**src/rtl/fpu_arbiter_if.sv**
```systemverilog
// fpu_arbiter_if: requester-side bundle of the shared-FPU arbiter.
// Operand/opcode buses are packed per requester, slice i at [W*i +: W].
interface fpu_arbiter_if #(
  parameter int NREQ = 4
);
  logic [NREQ-1:0]      req_valid;
  logic [32*NREQ-1:0]   req_a;
  logic [32*NREQ-1:0]   req_b;
  logic [2*NREQ-1:0]    req_op;
  logic [NREQ-1:0]      req_ready;
  logic [NREQ-1:0]      resp_valid;
  logic [31:0]          resp_r;
  logic                 resp_err;

  modport master (
    output req_valid,
    output req_a,
    output req_b,
    output req_op,
    input  req_ready,
    input  resp_valid,
    input  resp_r,
    input  resp_err
  );

  modport slave (
    input  req_valid,
    input  req_a,
    input  req_b,
    input  req_op,
    output req_ready,
    output resp_valid,
    output resp_r,
    output resp_err
  );
endinterface

```
**src/rtl/fpu_arbiter.sv**
```systemverilog
// fpu_arbiter: round-robin sharing of one FPU among NREQ clients,
// one operation in flight, with a watchdog on the FPU done.
module fpu_arbiter #(
  parameter int NREQ    = 4,
  parameter int TIMEOUT = 64
) (
  input  logic         clk,
  input  logic         rst,
  fpu_arbiter_if.slave bus,
  output logic         busy,
  output logic [31:0]  fpu_A,
  output logic [31:0]  fpu_B,
  output logic [1:0]   fpu_op,
  output logic         fpu_start,
  input  logic [31:0]  fpu_R,
  input  logic         fpu_done
);
  localparam int GW = $clog2(NREQ);
  localparam int TW = $clog2(TIMEOUT);
  localparam logic [31:0]   QNAN  = 32'h7FC0_0000;
  localparam logic [TW-1:0] TLAST = TW'(TIMEOUT - 1);
  localparam logic [GW-1:0] GLAST = GW'(NREQ - 1);

  typedef enum logic [1:0] {
    IDLE,
    ISSUE,
    WAIT,
    RESP
  } state_t;

  state_t        state;
  state_t        state_nx;
  logic [GW-1:0] last_grant;
  logic [GW-1:0] win;
  logic [GW-1:0] cand;
  logic          found;
  logic [TW-1:0] timer;

  logic [31:0] a_arr  [NREQ];
  logic [31:0] b_arr  [NREQ];
  logic [1:0]  op_arr [NREQ];

  always_comb begin
    for (int i = 0; i < NREQ; i++) begin
      a_arr[i]  = bus.req_a[32*i +: 32];
      b_arr[i]  = bus.req_b[32*i +: 32];
      op_arr[i] = bus.req_op[2*i +: 2];
    end
  end

  // Search starts just past the last grant, so it has lowest priority.
  always_comb begin
    found = 1'b0;
    win   = last_grant;
    cand  = last_grant;
    for (int i = 0; i < NREQ; i++) begin
      cand = (cand == GLAST) ? '0 : cand + 1'b1;
      if (!found && bus.req_valid[cand]) begin
        found = 1'b1;
        win   = cand;
      end
    end
  end

  always_comb begin
    state_nx = state;
    unique case (state)
      IDLE:    if (found) state_nx = ISSUE;
      ISSUE:   state_nx = WAIT;
      WAIT:    if (fpu_done || timer == TLAST) state_nx = RESP;
      RESP:    state_nx = IDLE;
      default: state_nx = IDLE;
    endcase
  end

  // Ready is masked while reset is held so nothing looks accepted.
  always_comb begin
    bus.req_ready  = '0;
    bus.resp_valid = '0;
    if (state == IDLE && rst && found)
      bus.req_ready[win] = 1'b1;
    if (state == RESP)
      bus.resp_valid[last_grant] = 1'b1;
  end

  assign busy      = (state != IDLE);
  assign fpu_start = (state == ISSUE);

  always_ff @(posedge clk or negedge rst) begin
    if (!rst) state <= IDLE;
    else      state <= state_nx;
  end

  always_ff @(posedge clk or negedge rst) begin
    if (!rst) begin
      fpu_A        <= '0;
      fpu_B        <= '0;
      fpu_op       <= '0;
      bus.resp_r   <= '0;
      bus.resp_err <= 1'b0;
      timer        <= '0;
      last_grant   <= GLAST;
    end else begin
      unique case (state)
        IDLE: begin
          if (found) begin
            fpu_A      <= a_arr[win];
            fpu_B      <= b_arr[win];
            fpu_op     <= op_arr[win];
            last_grant <= win;
          end
        end
        ISSUE: timer <= '0;
        WAIT: begin
          if (fpu_done) begin
            bus.resp_r   <= fpu_R;
            bus.resp_err <= 1'b0;
          end else if (timer == TLAST) begin
            bus.resp_r   <= QNAN;
            bus.resp_err <= 1'b1;
          end else begin
            timer <= timer + 1'b1;
          end
        end
        default: ;
      endcase
    end
  end
endmodule

```
**src/flat_wrapper.sv**
```systemverilog
// flat-port wrapper written by rule: the top's interface ports become plain ports
module fpu_arbiter_flat 
#(
  parameter int NREQ    = 4,
  parameter int TIMEOUT = 64
)
  (clk, rst, busy, fpu_A, fpu_B, fpu_op, fpu_start, fpu_R, fpu_done, bus_req_valid, bus_req_a, bus_req_b, bus_req_op, bus_req_ready, bus_resp_valid, bus_resp_r, bus_resp_err);
  fpu_arbiter_if #(.NREQ(NREQ)) bus_i ();
  input  logic clk;
  input  logic rst;
  output logic busy;
  output logic [31:0] fpu_A;
  output logic [31:0] fpu_B;
  output logic [1:0] fpu_op;
  output logic fpu_start;
  input  logic [31:0] fpu_R;
  input  logic fpu_done;
  input wire logic [$bits(bus_i.req_valid)-1:0] bus_req_valid;
  input wire logic [$bits(bus_i.req_a)-1:0] bus_req_a;
  input wire logic [$bits(bus_i.req_b)-1:0] bus_req_b;
  input wire logic [$bits(bus_i.req_op)-1:0] bus_req_op;
  output wire logic [$bits(bus_i.req_ready)-1:0] bus_req_ready;
  output wire logic [$bits(bus_i.resp_valid)-1:0] bus_resp_valid;
  output wire logic [$bits(bus_i.resp_r)-1:0] bus_resp_r;
  output wire logic [$bits(bus_i.resp_err)-1:0] bus_resp_err;
  assign bus_i.req_valid = bus_req_valid;
  assign bus_i.req_a = bus_req_a;
  assign bus_i.req_b = bus_req_b;
  assign bus_i.req_op = bus_req_op;
  assign bus_req_ready = bus_i.req_ready;
  assign bus_resp_valid = bus_i.resp_valid;
  assign bus_resp_r = bus_i.resp_r;
  assign bus_resp_err = bus_i.resp_err;
  fpu_arbiter #(.NREQ(NREQ), .TIMEOUT(TIMEOUT)) u_core (.clk(clk), .rst(rst), .bus(bus_i), .busy(busy), .fpu_A(fpu_A), .fpu_B(fpu_B), .fpu_op(fpu_op), .fpu_start(fpu_start), .fpu_R(fpu_R), .fpu_done(fpu_done));
endmodule
```
**config.mk**
```make
export PLATFORM = asap7
export DESIGN_NAME = fpu_arbiter_flat
export DESIGN_NICKNAME = d
export VERILOG_FILES = /design/src/rtl/fpu_arbiter_if.sv /design/src/rtl/fpu_arbiter.sv /design/src/flat_wrapper.sv
export SDC_FILE = /design/constraint.sdc
export NUM_CORES = 1
export LEC_CHECK = 0
export ABC_AREA = 1
export BUFFER_PORTS_ARGS = -buffer_cell BUFx2_ASAP7_75t_R
export CAP_MARGIN = 20
export CORE_ASPECT_RATIO = 1.1
export CORE_MARGIN = 3
export CORE_UTILIZATION = 55
export CORNER = TC
export CTS_BUF_LIST = BUFx16f_ASAP7_75t_R
export DETAILED_ROUTE_END_ITERATION = 10
export GPL_ROUTABILITY_DRIVEN = 0
export PLACE_DENSITY_LB_ADDON = 0.15
export SLEW_MARGIN = 15
export SYNTH_ARGS = -nofsm -noshare
export SYNTH_HDL_FRONTEND = slang
export SYNTH_SLANG_ARGS = --single-unit
```
**constraint.sdc**
```tcl
# times in ps, capacitances in fF
create_clock -name clk -period 805 [get_ports clk]
set_clock_uncertainty 20 [all_clocks]
set_input_delay 80.5 -clock clk [delete_from_list [all_inputs] [get_ports clk]]
set_output_delay 80.5 -clock clk [all_outputs]
set_load 0.5 [all_outputs]
```
**asap7_excerpts/config.mk**
```make
# Some lines of asap7/config.mk
# A value set with ?= is a default, which the design's own settings replace.
export DONT_USE_CELLS          = *x1p*_ASAP7* *xp*_ASAP7*
export DONT_USE_CELLS          += SDF* ICG*
export MIN_ROUTING_LAYER       ?= M2
export MIN_CLK_ROUTING_LAYER   ?= M4
export MAX_ROUTING_LAYER       ?= M7
```
**asap7_excerpts/tech.lef**
```lef
# Some lines of asap7/lef/asap7_tech_1x_201209.lef
LAYER M1
  TYPE ROUTING ;
  DIRECTION VERTICAL ;
  PITCH 0.036 ;
  WIDTH 0.018 ;
END M1
LAYER M2
  TYPE ROUTING ;
  DIRECTION HORIZONTAL ;
  WIDTH 0.018 ;
  PITCH 0.045 0.036 ;
END M2
LAYER M3
  TYPE ROUTING ;
  DIRECTION VERTICAL ;
  PITCH 0.036 ;
  WIDTH 0.018 ;
END M3
LAYER M4
  TYPE ROUTING ;
  DIRECTION HORIZONTAL ;
  PITCH 0.048 ;
  WIDTH 0.024 ;
END M4
LAYER M5
  TYPE ROUTING ;
  DIRECTION VERTICAL ;
  PITCH 0.048 ;
  WIDTH 0.024 ;
END M5
LAYER M6
  TYPE ROUTING ;
  DIRECTION HORIZONTAL ;
  PITCH 0.064 ;
  WIDTH 0.032 ;
END M6
LAYER M7
  TYPE ROUTING ;
  DIRECTION VERTICAL ;
  PITCH 0.064 ;
  WIDTH 0.032 ;
  TYPE ROUTING ;
  DIRECTION VERTICAL ;
END M7
# Some lines of asap7/lef/asap7sc7p5t_28_R_1x_220121a.lef
SITE asap7sc7p5t
  CLASS CORE ;
  SIZE 0.054 BY 0.270 ;
END asap7sc7p5t
```
**asap7_excerpts/setRC.tcl**
```tcl
# Some lines of asap7/setRC.tcl
# Resistance in kohm and capacitance in fF, per um of wire. Final timing uses extracted values instead.
set_layer_rc -layer M2 -resistance 4.62311E-02 -capacitance 1.84542E-01
set_layer_rc -layer M3 -resistance 3.63251E-02 -capacitance 1.53955E-01
set_layer_rc -layer M4 -resistance 2.03083E-02 -capacitance 1.89434E-01
set_layer_rc -layer M5 -resistance 1.93005E-02 -capacitance 1.71593E-01
set_layer_rc -layer M6 -resistance 1.18619E-02 -capacitance 1.76146E-01
set_layer_rc -layer M7 -resistance 1.25311E-02 -capacitance 1.47030E-01
set_wire_rc -signal -resistance 3.23151E-02 -capacitance 1.73323E-01
set_wire_rc -clock -resistance 5.13971E-02 -capacitance 1.44549E-01
```
**asap7_excerpts/cells.lib**
```liberty
/* Parts of the Liberty data used for synthesis and timing (excerpt, values as in the source). It
   holds, for a selection of cell families, the type with the most instances after synthesis of the
   first run. Some cells of the worst setup path after layout of the first run are included. Some of
   that path's arcs have their delay table, with only the index points near the path's slews and
   loads. The other tables are samples, cut to their first index points. Units and nominal
   conditions, the same in each file, are given once. Other cells, attributes and tables are
   omitted. */
/* asap7/lib/NLDM/asap7sc7p5t_INVBUF_RVT_TT_nldm_220122.lib.gz */
library (asap7sc7p5t_INVBUF_RVT_TT_nldm_211120) {
  delay_model : table_lookup;
  capacitive_load_unit (1,ff);
  leakage_power_unit : "1pW";
  time_unit : "1ps";
  voltage_unit : "1V";
  input_threshold_pct_fall : 50;
  input_threshold_pct_rise : 50;
  nom_temperature : 25;
  nom_voltage : 0.7;
  output_threshold_pct_fall : 50;
  output_threshold_pct_rise : 50;
  slew_lower_threshold_pct_fall : 10;
  slew_lower_threshold_pct_rise : 10;
  slew_upper_threshold_pct_fall : 90;
  slew_upper_threshold_pct_rise : 90;
  operating_conditions (PVT_0P7V_25C) {
    process : 1;
    temperature : 25;
    voltage : 0.7;
  }
  lu_table_template (delay_template_7x7_x1) {
    variable_1 : input_net_transition;
    variable_2 : total_output_net_capacitance;
  }
  cell (INVx1_ASAP7_75t_R) {
    area : 0.04374;
    leakage_power () {
      value : 51.1588;
    }
    pin (Y) {
      direction : output;
      function : "!A";
    }
    pin (A) {
      direction : input;
      capacitance : 0.619928;
    }
  }
  cell (INVx3_ASAP7_75t_R) {
    area : 0.0729;
    pin (Y) {
      direction : output;
      function : "!A";
      timing () {
        related_pin : "A";
        timing_sense : negative_unate;
        timing_type : combinational;
        cell_rise (delay_template_7x7_x1) {
          index_1 ("80, 160");
          index_2 ("5.76, 11.52, 23.04");
          values ( \
            "31.5099, 44.1466, 62.6598", \
            "43.0006, 60.4669, 86.3194" \
          );
        }
      }
    }
    pin (A) {
      direction : input;
      capacitance : 1.76686;
    }
  }
}
/* asap7/lib/NLDM/asap7sc7p5t_OA_RVT_TT_nldm_211120.lib.gz */
library (asap7sc7p5t_OA_RVT_TT_nldm_211120) {
  lu_table_template (delay_template_7x7_x1) {
    variable_1 : input_net_transition;
    variable_2 : total_output_net_capacitance;
  }
  power_lut_template (power_template_7x7_x1) {
    variable_1 : input_transition_time;
    variable_2 : total_output_net_capacitance;
  }
  cell (OAI21x1_ASAP7_75t_R) {
    area : 0.11664;
    leakage_power () {
      value : 140.085;
    }
    pin (Y) {
      direction : output;
      function : "(!A1 * !A2) + (!B)";
      timing () {
        related_pin : "A1";
        timing_sense : negative_unate;
        timing_type : combinational;
        cell_rise (delay_template_7x7_x1) {
          index_1 ("10, 20, 40");
          index_2 ("1.44, 2.88, 5.76");
          values ( \
            "14.727, 20.4185, 31.5702", \
            "18.023, 23.7343, 34.8714", \
            "23.4895, 30.292, 41.7025" \
          );
        }
      }
      internal_power () {
        related_pin : "B";
        when : "(!A1 * A2)";
        rise_power (power_template_7x7_x1) {
          index_1 ("5, 10, 20");
          index_2 ("0.72, 1.44");
          values ( \
            "0.340016, 0.343668", \
            "0.330112, 0.336726", \
            "0.325808, 0.327741" \
          );
        }
      }
    }
    pin (A1) {
      direction : input;
      capacitance : 1.1124;
    }
    pin (A2) {
      direction : input;
      capacitance : 0.952497;
    }
    pin (B) {
      direction : input;
      capacitance : 1.25069;
    }
  }
}
/* asap7/lib/NLDM/asap7sc7p5t_SEQ_RVT_TT_nldm_220123.lib */
library (asap7sc7p5t_SEQ_RVT_TT_nldm_220123) {
  lu_table_template (delay_template_7x7) {
    variable_1 : input_net_transition;
    variable_2 : total_output_net_capacitance;
  }
  cell (DFFASRHQNx1_ASAP7_75t_R) {
    area : 0.37908;
    pin (QN) {
      direction : output;
      function : "IQN";
      timing () {
        related_pin : "CLK";
        timing_sense : non_unate;
        timing_type : rising_edge;
        cell_fall (delay_template_7x7) {
          index_1 ("10, 20");
          index_2 ("11.52, 23.04");
          values ( \
            "103.994, 142.767", \
            "107.359, 146.133" \
          );
        }
      }
    }
    pin (CLK) {
      direction : input;
      capacitance : 0.462899;
    }
    pin (D) {
      direction : input;
      capacitance : 0.561679;
    }
    pin (RESETN) {
      direction : input;
      capacitance : 0.73979;
    }
    pin (SETN) {
      direction : input;
      capacitance : 1.07945;
    }
    ff (IQN,IQNN) {
      clear : "!SETN";
      clocked_on : "CLK";
      next_state : "!D";
      preset : "!RESETN";
    }
  }
}
/* asap7/lib/NLDM/asap7sc7p5t_SIMPLE_RVT_TT_nldm_211120.lib.gz */
library (asap7sc7p5t_SIMPLE_RVT_TT_nldm_211120) {
  lu_table_template (delay_template_7x7_x1) {
    variable_1 : input_net_transition;
    variable_2 : total_output_net_capacitance;
  }
  power_lut_template (power_template_7x7_x1) {
    variable_1 : input_transition_time;
    variable_2 : total_output_net_capacitance;
  }
  cell (AND2x2_ASAP7_75t_R) {
    area : 0.08748;
    leakage_power () {
      value : 149.786;
    }
    pin (Y) {
      direction : output;
      function : "(A * B)";
      internal_power () {
        related_pin : "B";
        rise_power (power_template_7x7_x1) {
          index_1 ("5, 10");
          index_2 ("1.44, 2.88, 5.76");
          values ( \
            "0.175097, 0.183024, 0.191141", \
            "0.171715, 0.179555, 0.187858" \
          );
        }
      }
    }
    pin (A) {
      direction : input;
      capacitance : 0.483326;
    }
    pin (B) {
      direction : input;
      capacitance : 0.526322;
    }
  }
  cell (AND3x1_ASAP7_75t_R) {
    area : 0.08748;
    pin (Y) {
      direction : output;
      function : "(A * B * C)";
      timing () {
        related_pin : "B";
        timing_sense : positive_unate;
        timing_type : combinational;
        cell_fall (delay_template_7x7_x1) {
          index_1 ("20, 40, 80");
          index_2 ("0.72, 1.44");
          values ( \
            "19.7583, 22.4385", \
            "24.8667, 27.6454", \
            "31.8246, 34.7575" \
          );
        }
      }
    }
    pin (A) {
      direction : input;
      capacitance : 0.589755;
    }
    pin (B) {
      direction : input;
      capacitance : 0.553015;
    }
    pin (C) {
      direction : input;
      capacitance : 0.55229;
    }
  }
  cell (NAND2x2_ASAP7_75t_R) {
    area : 0.1458;
    pin (Y) {
      direction : output;
      function : "(!A) + (!B)";
      timing () {
        related_pin : "B";
        timing_sense : negative_unate;
        timing_type : combinational;
        cell_rise (delay_template_7x7_x1) {
          index_1 ("20, 40");
          index_2 ("2.88, 5.76");
          values ( \
            "16.9193, 22.8014", \
            "22.6464, 30.0821" \
          );
        }
      }
    }
    pin (A) {
      direction : input;
      capacitance : 1.92205;
    }
    pin (B) {
      direction : input;
      capacitance : 2.03952;
    }
  }
  cell (NOR2x1_ASAP7_75t_R) {
    area : 0.08748;
    pin (Y) {
      direction : output;
      function : "(!A * !B)";
      timing () {
        related_pin : "A";
        timing_sense : negative_unate;
        timing_type : combinational;
        cell_fall (delay_template_7x7_x1) {
          index_1 ("160, 320");
          index_2 ("1.44, 2.88");
          values ( \
            "39.8485, 51.2644", \
            "54.3711, 69.6452" \
          );
        }
      }
    }
    pin (A) {
      direction : input;
      capacitance : 1.00136;
    }
    pin (B) {
      direction : input;
      capacitance : 1.01718;
    }
  }
}
```
# Use of the excerpt's cells after synthesis of the first run
[synth_cells_by_type] lib_cell="OAI21x1" count=209 area_um2=24.378
[synth_cells_by_type] lib_cell="AND2x2" count=163 area_um2=14.259
[synth_cells_by_type] lib_cell="INVx1" count=150 area_um2=6.561
[synth_cells_by_type] lib_cell="DFFASRHQNx1" count=109 area_um2=41.320
[synth_cells_by_type] lib_cell="NOR2x1" count=15 area_um2=1.312
[synth_cells_by_type] lib_cell="AND3x1" count=9 area_um2=0.787
[synth_cells_by_type] lib_cell="NAND2x2" count=2 area_um2=0.292
[synth_cells_by_type] lib_cell="INVx3" count=2 area_um2=0.146
[synth_cells_by_type] lib_cell="other types (23)" count=370 area_um2=38.856
[synth_cells_by_type] lib_cell="total" count=1029 area_um2=127.910

# Slew, load and delay along the final worst setup path of the first run
# With extracted wires. A load is pins plus wire; the timer also models wire resistance, so a delay can differ from the table's value at that load.
[layout_launch] path_kind="register to output" launch_clock_arrival_ps=48.8
[layout_arcs] lib_cell="DFFASRHQNx1" pins="CLK -> QN" edge_in_out="rise -> fall" input_wire_delay_ps=0.0 input_slew_ps=14.8 output_load_fF=20.01 arc_delay_ps=133.4 out_arrival_ps=182.2
[layout_arcs] lib_cell="INVx3" pins="A -> Y" edge_in_out="fall -> rise" input_wire_delay_ps=1.0 input_slew_ps=156.0 output_load_fF=11.10 arc_delay_ps=57.4 out_arrival_ps=240.7
[layout_arcs] lib_cell="NAND2x1" pins="A -> Y" edge_in_out="rise -> fall" input_wire_delay_ps=1.5 input_slew_ps=73.1 output_load_fF=2.08 arc_delay_ps=22.6 out_arrival_ps=264.7
[layout_arcs] lib_cell="NAND2x2" pins="B -> Y" edge_in_out="fall -> rise" input_wire_delay_ps=0.2 input_slew_ps=24.9 output_load_fF=4.16 arc_delay_ps=21.0 out_arrival_ps=285.8
[layout_arcs] lib_cell="NAND2x1" pins="B -> Y" edge_in_out="rise -> fall" input_wire_delay_ps=0.2 input_slew_ps=32.2 output_load_fF=2.08 arc_delay_ps=17.9 out_arrival_ps=304.0
[layout_arcs] lib_cell="NAND2x2" pins="B -> Y" edge_in_out="fall -> rise" input_wire_delay_ps=0.1 input_slew_ps=21.7 output_load_fF=5.44 arc_delay_ps=22.6 out_arrival_ps=326.7
[layout_arcs] lib_cell="NAND2x1" pins="B -> Y" edge_in_out="rise -> fall" input_wire_delay_ps=0.3 input_slew_ps=32.2 output_load_fF=2.91 arc_delay_ps=21.1 out_arrival_ps=348.0
[layout_arcs] lib_cell="OAI21x1" pins="A1 -> Y" edge_in_out="fall -> rise" input_wire_delay_ps=0.2 input_slew_ps=26.2 output_load_fF=2.41 arc_delay_ps=23.7 out_arrival_ps=371.9
[layout_arcs] lib_cell="BUFx6f" pins="A -> Y" edge_in_out="rise -> rise" input_wire_delay_ps=0.1 input_slew_ps=30.8 output_load_fF=98.13 arc_delay_ps=58.9 out_arrival_ps=430.9
[layout_arcs] lib_cell="NOR2x1" pins="A -> Y" edge_in_out="rise -> fall" input_wire_delay_ps=50.7 input_slew_ps=225.2 output_load_fF=2.66 arc_delay_ps=56.6 out_arrival_ps=538.3
[layout_arcs] lib_cell="AND3x1" pins="B -> Y" edge_in_out="fall -> fall" input_wire_delay_ps=0.4 input_slew_ps=62.3 output_load_fF=0.73 arc_delay_ps=28.8 out_arrival_ps=567.5
[layout_arcs] lib_cell="BUFx2" pins="A -> Y" edge_in_out="fall -> fall" input_wire_delay_ps=0.0 input_slew_ps=10.1 output_load_fF=1.10 arc_delay_ps=19.4 out_arrival_ps=586.9
[layout_capture] t_arrival_ps=587.0 required_time_ps=704.5 path_slack_ps=117.5

==> metrics.txt, run 1 <==
ANT cells 0; multi-input combinational cell area 72.8 um^2; HPWL Detailed 3.44 mm; synthesized area per cell 0.124 um^2; Rows 58; CP cell instances INVx3 > NAND2x1 > NAND2x2 > NAND2x1 > NAND2x2 > NAND2x1 > OAI21x1 > BUFx6f > NOR2x1 > AND3x1 > BUFx2; max incr delay on CP 133 ps; Setup crit start u_core.last_grant[0]; CTS H-Tree Depth 3; synthesized cell area 128 um^2; final setup fails 0; crit path launch type flip-flop; first-pass GRT wire length 6.11 mm; register area 41.3 um^2; Avg WL per Cell 2.63 um; Die H 22.0 um; # IOs 412; Least-Margin Pin Slew 312 ps; Fmax achieved 1.45 GHz; first-iteration detailed-routing DRC count 240; core box area 227 um^2; maxcap violations 0; gr usage total 11.0%; DIE AREA 452 um^2; DRC violations left 0; Crit path arrival time 587 ps; Clock transition at path regs 15 ps; router iterations before antenna repair 6; required time of the critical path 705 ps; RSZ-0062 raised after global routing no; wirelength, routed 4.25 mm; Layout Nets 1799; CTS Buffer Depth 2; crit path kind reg2out; post-route clock period utilization 85.4%; synth warn 1; Finished Cell Area 166 um^2; commonest non-fill, non-tap cell in the layout BUFx2; Max stage delay cell, worst path DFFASRHQNx1; via count 10900; status complete, no violations; Setup TNS 0 ps; Relative slew margins 2.57%; CTS tree done; Starting Density 56.4%; number of global-route vias before repair 10300; Worst-Skew Late Latency 52 ps; placed cell area 160 um^2; largest net degree at the start of global routing 109; root buffer cell BUFx16f; final hold viol count 0; Fillers 1321; Die X 20.5 um; gr ovfl total 0; Synth Register Bits 109; worst min path class in2async; crit-path max FO 107; CTS buffer count 9; Post-Synthesis Cells 1029; post-route minimum period 688 ps; post-route ant nets 0; Yosys cell types 31; Area Growth Syn to Fin 29.5%; CP dominant cell by count NAND2x1; IO buf count 411; setup bufs post-CTS 0; most frequent cells in the layout BUFx2, OAI21x1, AND2x2; Clock Sinks 109; Worst R2R Start u_core.last_grant[0]; sequential-to-total area share from yosys stat 32.3%; fraction of layout instances using a drive strength above 1 44.5%; drt via density 6.75; Slew Limit Fails 0; crit path capture type output port
[cell families after synthesis]
family,after synthesis,share of synthesized area (%)
buffers and inverters,229,10.8
other,1,0.0342
XOR/XNOR,2,0.251
flip-flops,109,32.3
AND/OR/NAND/NOR,286,19.9
AO/OA/AOI/OAI,402,36.8
[worst max-delay path: cells and delay by family, from the launching register on]
kind,cells,cell delay (ps)
AND/OR/NAND/NOR,7,191
flip-flops,1,133
AO/OA/AOI/OAI,1,24
buffers and inverters,3,136
[synthesized netlist by cell type]
cell type / n / area share (%)
OR2x2: 1 / 0.068
OAI22x1: 2 / 0.23
INVx2: 1 / 0.046
NOR2x1: 15 / 1.0
BUFx6f: 9 / 1.0
DFFASRHQNx1: 109 / 32
AOI21x1: 109 / 9.9
INVx1: 150 / 5.1
NAND2x1: 89 / 6.1
BUFx3: 22 / 1.5
NOR2x2: 5 / 0.57
OA22x2: 9 / 1.0
AOI221x1: 1 / 0.16
BUFx2: 34 / 1.9
OA221x2: 1 / 0.18
TIEHIx1: 1 / 0.034
OA21x2: 41 / 3.3
AND3x1: 9 / 0.62
OR3x1: 2 / 0.14
AOI22x1: 1 / 0.11
AND2x2: 163 / 11
OAI21x1: 209 / 19
BUFx5: 3 / 0.27
OA211x2: 1 / 0.091
AO22x1: 23 / 2.4
XNOR2x2: 1 / 0.13
XOR2x2: 1 / 0.13
BUFx4f: 8 / 0.73
INVx3: 2 / 0.11
AO21x1: 5 / 0.34
NAND2x2: 2 / 0.23
[layer usage]
metal  part of all wire, %  routed length (um)  vias up  track usage, %
M6                       0                   0        0               0
M7                       0                   0        -               0
M1                       -                   -     4138               -
M2                      28                1200     5675            18.8
M5                      14                 576        0            8.94
M3                      38                1610      845            17.5
M4                      20                 864      254            10.1
[path summary, 6_finish.rpt]
kind / endpoint / slack [ps] / cells after the start
worst max-delay path: bus_req_ready[1] / 117 / 11
worst min-delay path: u_core.fpu_op[1] / 19 / 2
worst max register to register: u_core.fpu_B[14] / 204 / 12
worst min register to register: u_core.timer[2] / 38 / 1
max in group asynchronous: u_core.last_grant[0] / 603 / 3
min in group clk: u_core.bus.resp_r[20] / 29 / 2
[registers in the layout, summed over array words and instances, names as in the netlist]
| signal | count |
|---|---|
| u_core.last_grant | 2 |
| u_core.fpu_op | 2 |
| u_core.state | 2 |
| u_core.timer | 6 |
| u_core.bus.resp_err | 1 |
| u_core.fpu_A | 32 |
| u_core.bus.resp_r | 32 |
| u_core.fpu_B | 32 |
[timing repair]
item | 4_1_cts | 5_1_grt
gates resized for setup | 0 | 0
hold buffers | 0 | 1
endpoints found under the hold margin | 0 | 1
[area by class of cell]
class,instances,area share [%]
clock inverters,7,1.20
clock buffers,9,1.74
inverters,153,4.08
repair buffers,424,19.2
flip-flops and latches,109,24.9
tie cells,109,2.88
multi-input cells,690,43.9
well taps,116,2.04
[through the flow]
stage	worst slack [ps]	hold slack (ps)	util [%]	instances
floorplan	381	33.8	-	1137
global placement	204	37.6	70.6	1598
detailed placement	191	39.0	70.7	1599
CTS	135	0.639	72.9	1615
global route	105	17.6	73.1	1617
finish	117	19.5	73.1	1617
Power of run 1 is not shown: default switching activity piles up to over one toggle a cycle in this logic, so the estimate is an artifact.
==> run 2: changes to the inputs <==
--- a/config.mk
+++ b/config.mk
@@ -15,7 +15,7 @@
 export CTS_BUF_LIST = BUFx16f_ASAP7_75t_R
 export DETAILED_ROUTE_END_ITERATION = 10
 export GPL_ROUTABILITY_DRIVEN = 0
-export PLACE_DENSITY_LB_ADDON = 0.15
+export PLACE_DENSITY = 0.89
 export SLEW_MARGIN = 15
 export SYNTH_ARGS = -nofsm -noshare
 export SYNTH_HDL_FRONTEND = slang
==> run 2 against run 1 <==
Maximum frequency up 3.9%. Final cell count hardly changed. Via count grew 0.94%. Sequential share of layout area hardly changed. Critical path depth up 1. First-iteration DRC count decreased by 4.2%. Wire length up 0.38%. Register-to-register slack got worse by 17 ps. Largest cell class unchanged.
==> metrics.txt, run 2 (synthesis gave the netlist of run 1 again) <==
status complete, no violations; required time of the critical path 705 ps (about the same); number of global-route vias before repair 10400 (+0.46%); Setup TNS 0 ps (unchanged); via count 11000 (+0.94%); CTS buffer count 9 (unchanged); first-iteration detailed-routing DRC count 230 (-4.2%); crit path capture type output port; CTS Buffer Depth 2 (unchanged); Area Growth Syn to Fin 29.5% (about the same); largest net degree at the start of global routing 103 (-5.5%); maxcap violations 0 (unchanged); Worst-Skew Late Latency 52 ps (about the same); Clock Sinks 109 (unchanged); Layout Nets 1798 (-0.056%); dpl cells 1598 (-0.063%); wirelength, routed 4.26 mm (+0.38%); Fmax achieved 1.51 GHz (+3.9%); register area 41.3 um^2 (unchanged); Die X 20.5 um (unchanged); Least-Margin Pin Slew 264 ps (-47.9 ps); gr ovfl total 0 (unchanged); final setup fails 0 (unchanged); crit path kind reg2out; drt via density 6.82 (+1.0%); final core occ 73.1% (about the same); Relative slew margins 17.5% (+15 points); Clock transition at path regs 16 ps (about the same); Crit path arrival time 561 ps (-26 ps); post-route clock period utilization 82.2% (-3.2 points); Starting Density 56.4% (unchanged); Rows 58 (unchanged); ANT cells 0 (unchanged); post-cts resize count 0 (unchanged); CTS tree done; fraction of layout instances using a drive strength above 1 44.5% (about the same); Slew Limit Fails 0 (unchanged); DRC violations left 0 (unchanged); HPWL Detailed 3.49 mm (+1.5%); first-pass GRT wire length 6.15 mm (+0.56%); gr usage total 11.0% (+0.037 points); most frequent cells in the layout BUFx2, OAI21x1, AND2x2; crit-path max FO 63 (-41%); Fillers 1223 (-7.4%); post-route ant nets 0 (unchanged); Post-Layout Cell Count 1616 (-0.062%); biggest regs u_core.bus.resp_r (32), u_core.fpu_A (32), u_core.fpu_B (32); core box area 227 um^2 (unchanged); # hold bufs at CTS 0 (unchanged); final hold viol count 0 (unchanged); worst min path class in2async; root buffer cell BUFx16f; multi-input combinational cell area 72.8 um^2 (unchanged); # IOs 412 (unchanged); router iterations before antenna repair 4 (-2); CTS H-Tree Depth 3 (unchanged); commonest non-fill, non-tap cell in the layout BUFx2; setup bufs post-CTS 0 (unchanged); DIE AREA 452 um^2 (unchanged); IO buf count 411 (unchanged); RSZ-0062 raised after global routing no; Die H 22.0 um (unchanged); post-route minimum period 662 ps (-25.9 ps); crit path launch type flip-flop; Avg WL per Cell 2.64 um (+0.44%)
==> run 2: worst max-delay path, stage by stage (launching register included) <==
cell and delay [ps]:
DFFASRHQNx1 132, INVx3 58, NAND2x1 23, NAND2x2 21, NAND2x1 18, NAND2x2 23
OAI21x1 27, NOR2x2 21, NOR2x2 16, INVx3 64, NOR2x1 52, AND3x1 29
BUFx2 20
==> run 2: final timing paths <==
| check | startpoint | endpoint | slack, ps | cells after the start |
|---|---|---|---|---|
| max | u_core.last_grant[0] | bus_req_ready[1] | 143 | 12 |
| min | rst | u_core.fpu_B[22] | 9 | 1 |
| max reg2reg | u_core.last_grant[0] | u_core.fpu_B[20] | 186 | 10 |
| min reg2reg | u_core.timer[2] | u_core.timer[2] | 37 | 1 |
| max in group asynchronous | rst | u_core.timer[0] | 635 | 2 |
| min in group clk | fpu_R[19] | u_core.bus.resp_r[19] | 28 | 2 |
==> run 2: per-stage QoR <==
stage                     hold slack, ps  setup slack, ps  instance area, um^2
after floorplan                     33.8              381                  133
after global placement              37.4              203                  160
after detailed placement            38.1              193                  160
after CTS                           6.40              132                  165
after global routing                4.87              121                  166
final                               9.01              143                  166
==> run 2: cell type report <==
class                   count  area share, %
multi-input cells         690           43.9
flip-flops and latches    109           24.9
repair buffers            423           19.3
inverters                 153           4.08
tie cells                 109           2.88
well taps                 116           2.04
clock buffers               9           1.74
clock inverters             7           1.11
==> run 2: metal layers <==
metal	routed length (um)	vias up	GRT usage, %
M5	567	0	8.76
M4	845	241	8.97
M6	0	0	0
M3	1650	950	17.7
M2	1200	5688	20.0
M7	0	-	0
M1	-	4136	-
Power of run 2 is left out for the same reason.
==> run 3: changes to the inputs <==
--- a/config.mk
+++ b/config.mk
@@ -10,12 +10,12 @@
 export CAP_MARGIN = 20
 export CORE_ASPECT_RATIO = 1.1
 export CORE_MARGIN = 3
-export CORE_UTILIZATION = 55
+export CORE_UTILIZATION = 51
 export CORNER = TC
 export CTS_BUF_LIST = BUFx16f_ASAP7_75t_R
 export DETAILED_ROUTE_END_ITERATION = 10
 export GPL_ROUTABILITY_DRIVEN = 0
-export PLACE_DENSITY = 0.89
+export PLACE_DENSITY = 0.84
 export SLEW_MARGIN = 15
 export SYNTH_ARGS = -nofsm -noshare
 export SYNTH_HDL_FRONTEND = slang
==> constraint.sdc (replaced) <==
# times in ps, capacitances in fF
create_clock -name clk -period 640 [get_ports clk]
set_clock_uncertainty 20 [all_clocks]
set_input_delay 64 -clock clk [delete_from_list [all_inputs] [get_ports clk]]
set_output_delay 64 -clock clk [all_outputs]
set_load 0.5 [all_outputs]
==> run 3 against run 2 <==
Critical path depth is 1 lower. Non-clock buffer count up 9. Die area grew 5.6%. Count of clock-buffer cells in the layout unchanged. Setup slack lost 70 ps. Sequential cell count stayed put. Cell area rose by 1.3%. Global-route usage shrank 0.52 points. Core utilization fell by 4.4 points. Wire length grew 0.73%.
==> metrics.txt, run 3 (synthesis gave the netlist of run 1 again) <==
status complete, no violations; # IOs 412 (unchanged); crit path capture type output port; fraction of layout instances using a drive strength above 1 44.8% (+0.33 points); CTS buffer count 9 (unchanged); crit path launch type flip-flop; Starting Density 52.4% (-4.0 points); core box area 244 um^2 (+7.7%); M3 WL post-DR 1.67 mm (+1.5%); IO buf count 411 (unchanged); CTS tree done; via count 11000 (-0.31%); gr ovfl total 0 (unchanged); post-cts resize count 0 (unchanged); Setup TNS 0 ps (unchanged); number of global-route vias before repair 10500 (+1.1%); Rows 60 (+3.4%); final setup fails 0 (unchanged); Crit path arrival time 483 ps (-78 ps); largest net degree at the start of global routing 103 (unchanged); first-pass GRT wire length 6.19 mm (+0.68%); maxcap violations 0 (unchanged); Worst Hold Path Cells 2; # hold bufs at CTS 0 (unchanged); final hold viol count 0 (unchanged); DIE AREA 477 um^2 (+5.6%); Die H 22.6 um (+2.8%); Area Growth Syn to Fin 31.2%; commonest non-fill, non-tap cell in the layout BUFx2; most frequent cells in the layout BUFx2, OAI21x1, AND2x2; drt via density 6.74 (-1.1%); crit-path max FO 83 (+32%); gr usage total 10.5% (-0.52 points); Avg WL per Cell 2.64 um (about the same); CTS H-Tree Depth 3 (unchanged); CTS Buffer Depth 2 (unchanged); Fillers 1296 (+6.0%); root buffer cell BUFx16f; Fmax achieved 1.76 GHz; HPWL Detailed 3.51 mm (+0.46%); post-route clock period utilization 88.6%; Relative slew margins 31.7% (+14 points); Clock Sinks 109 (unchanged); DRC violations left 0 (unchanged); Routed M2 length 1.21 mm (+0.83%); Least-Margin Pin Slew 219 ps (-45.2 ps); required time of the critical path 556 ps (-148 ps); first-iteration detailed-routing DRC count 200 (-13%); router iterations before antenna repair 4 (unchanged); ANT cells 0 (unchanged); biggest regs u_core.bus.resp_r (32), u_core.fpu_A (32), u_core.fpu_B (32); worst min path class in2reg; post-route minimum period 567 ps; crit path kind reg2out; RSZ-0062 raised after global routing no; post-route ant nets 0 (unchanged); register area 41.3 um^2 (unchanged); wirelength, routed 4.30 mm (+0.73%); Slew Limit Fails 0 (unchanged); fin worst setup slack 73.2 ps (-70.2 ps); Clock transition at path regs 19 ps (+3 ps); Layout Nets 1807 (+0.50%); reg2reg path depth 13 (+3); multi-input combinational cell area 72.8 um^2 (unchanged); flop2flop setup slack 80 ps (-106 ps); Worst-Skew Late Latency 53 ps (about the same); worst slack at placement 107 ps (-86.0 ps); M4 wire length 828 um (-2.0%); Die X 21.1 um (+2.7%); setup bufs post-CTS 0 (unchanged)
==> run 3: cell count changes in the layout (fill, tap and decap cells not counted), sizes merged <==
cell	delta
INV	-2
BUF	+9
CKINVDC	+2
==> run 3: worst max-delay path, stage by stage (launching register included) <==
cell,delay (ps)
DFFASRHQNx1,102
INVx3,46
NAND2x1,21
NAND2x2,21
NAND2x1,18
NAND2x2,23
NAND2x1,21
OAI21x1,32
BUFx6f,50
NOR2x1,47
AND3x1,27
BUFx2,19
==> run 3: per-stage QoR <==
step	std cells	hold WS [ps]	utilization, %	area [um^2]
4_1_cts	1622	9.21	67.9	166
3_5_place_dp	1606	38.3	65.8	161
6_report	1629	10.9	68.8	168
2_1_floorplan	1137	17.3	-	133
3_3_place_gp	1606	37.8	65.8	161
5_1_grt	1629	7.29	68.8	168
==> run 3: path summary, 6_finish.rpt <==
check,from,endpoint
setup / recovery,u_core.last_grant[0],bus_req_ready[1]
hold / removal,fpu_R[13],u_core.bus.resp_r[13]
setup reg to reg,u_core.last_grant[0],u_core.fpu_B[21]
hold reg to reg,u_core.timer[2],u_core.timer[2]
max in group asynchronous,rst,u_core.fpu_B[22]
min in group asynchronous,rst,u_core.fpu_A[30]
==> run 3: cell type report <==
class                           count  share of cell area, %
Tie cell                          109                   2.84
Tap cell                          120                   2.09
Sequential cell                   109                   24.6
Inverter                          153                   4.03
Timing Repair Buffer              432                   20.0
Multi-Input combinational cell    690                   43.4
Clock buffer                        9                   1.72
Clock inverter                      7                   1.30
==> run 3: metal layers <==
metal	GRT usage, %	vias to the layer above
M7	0	-
M6	0	0
M5	8.39	2
M4	8.88	242
M3	17.1	861
M2	18.3	5722
M1	-	4154
Power of run 3 is left out for the same reason.
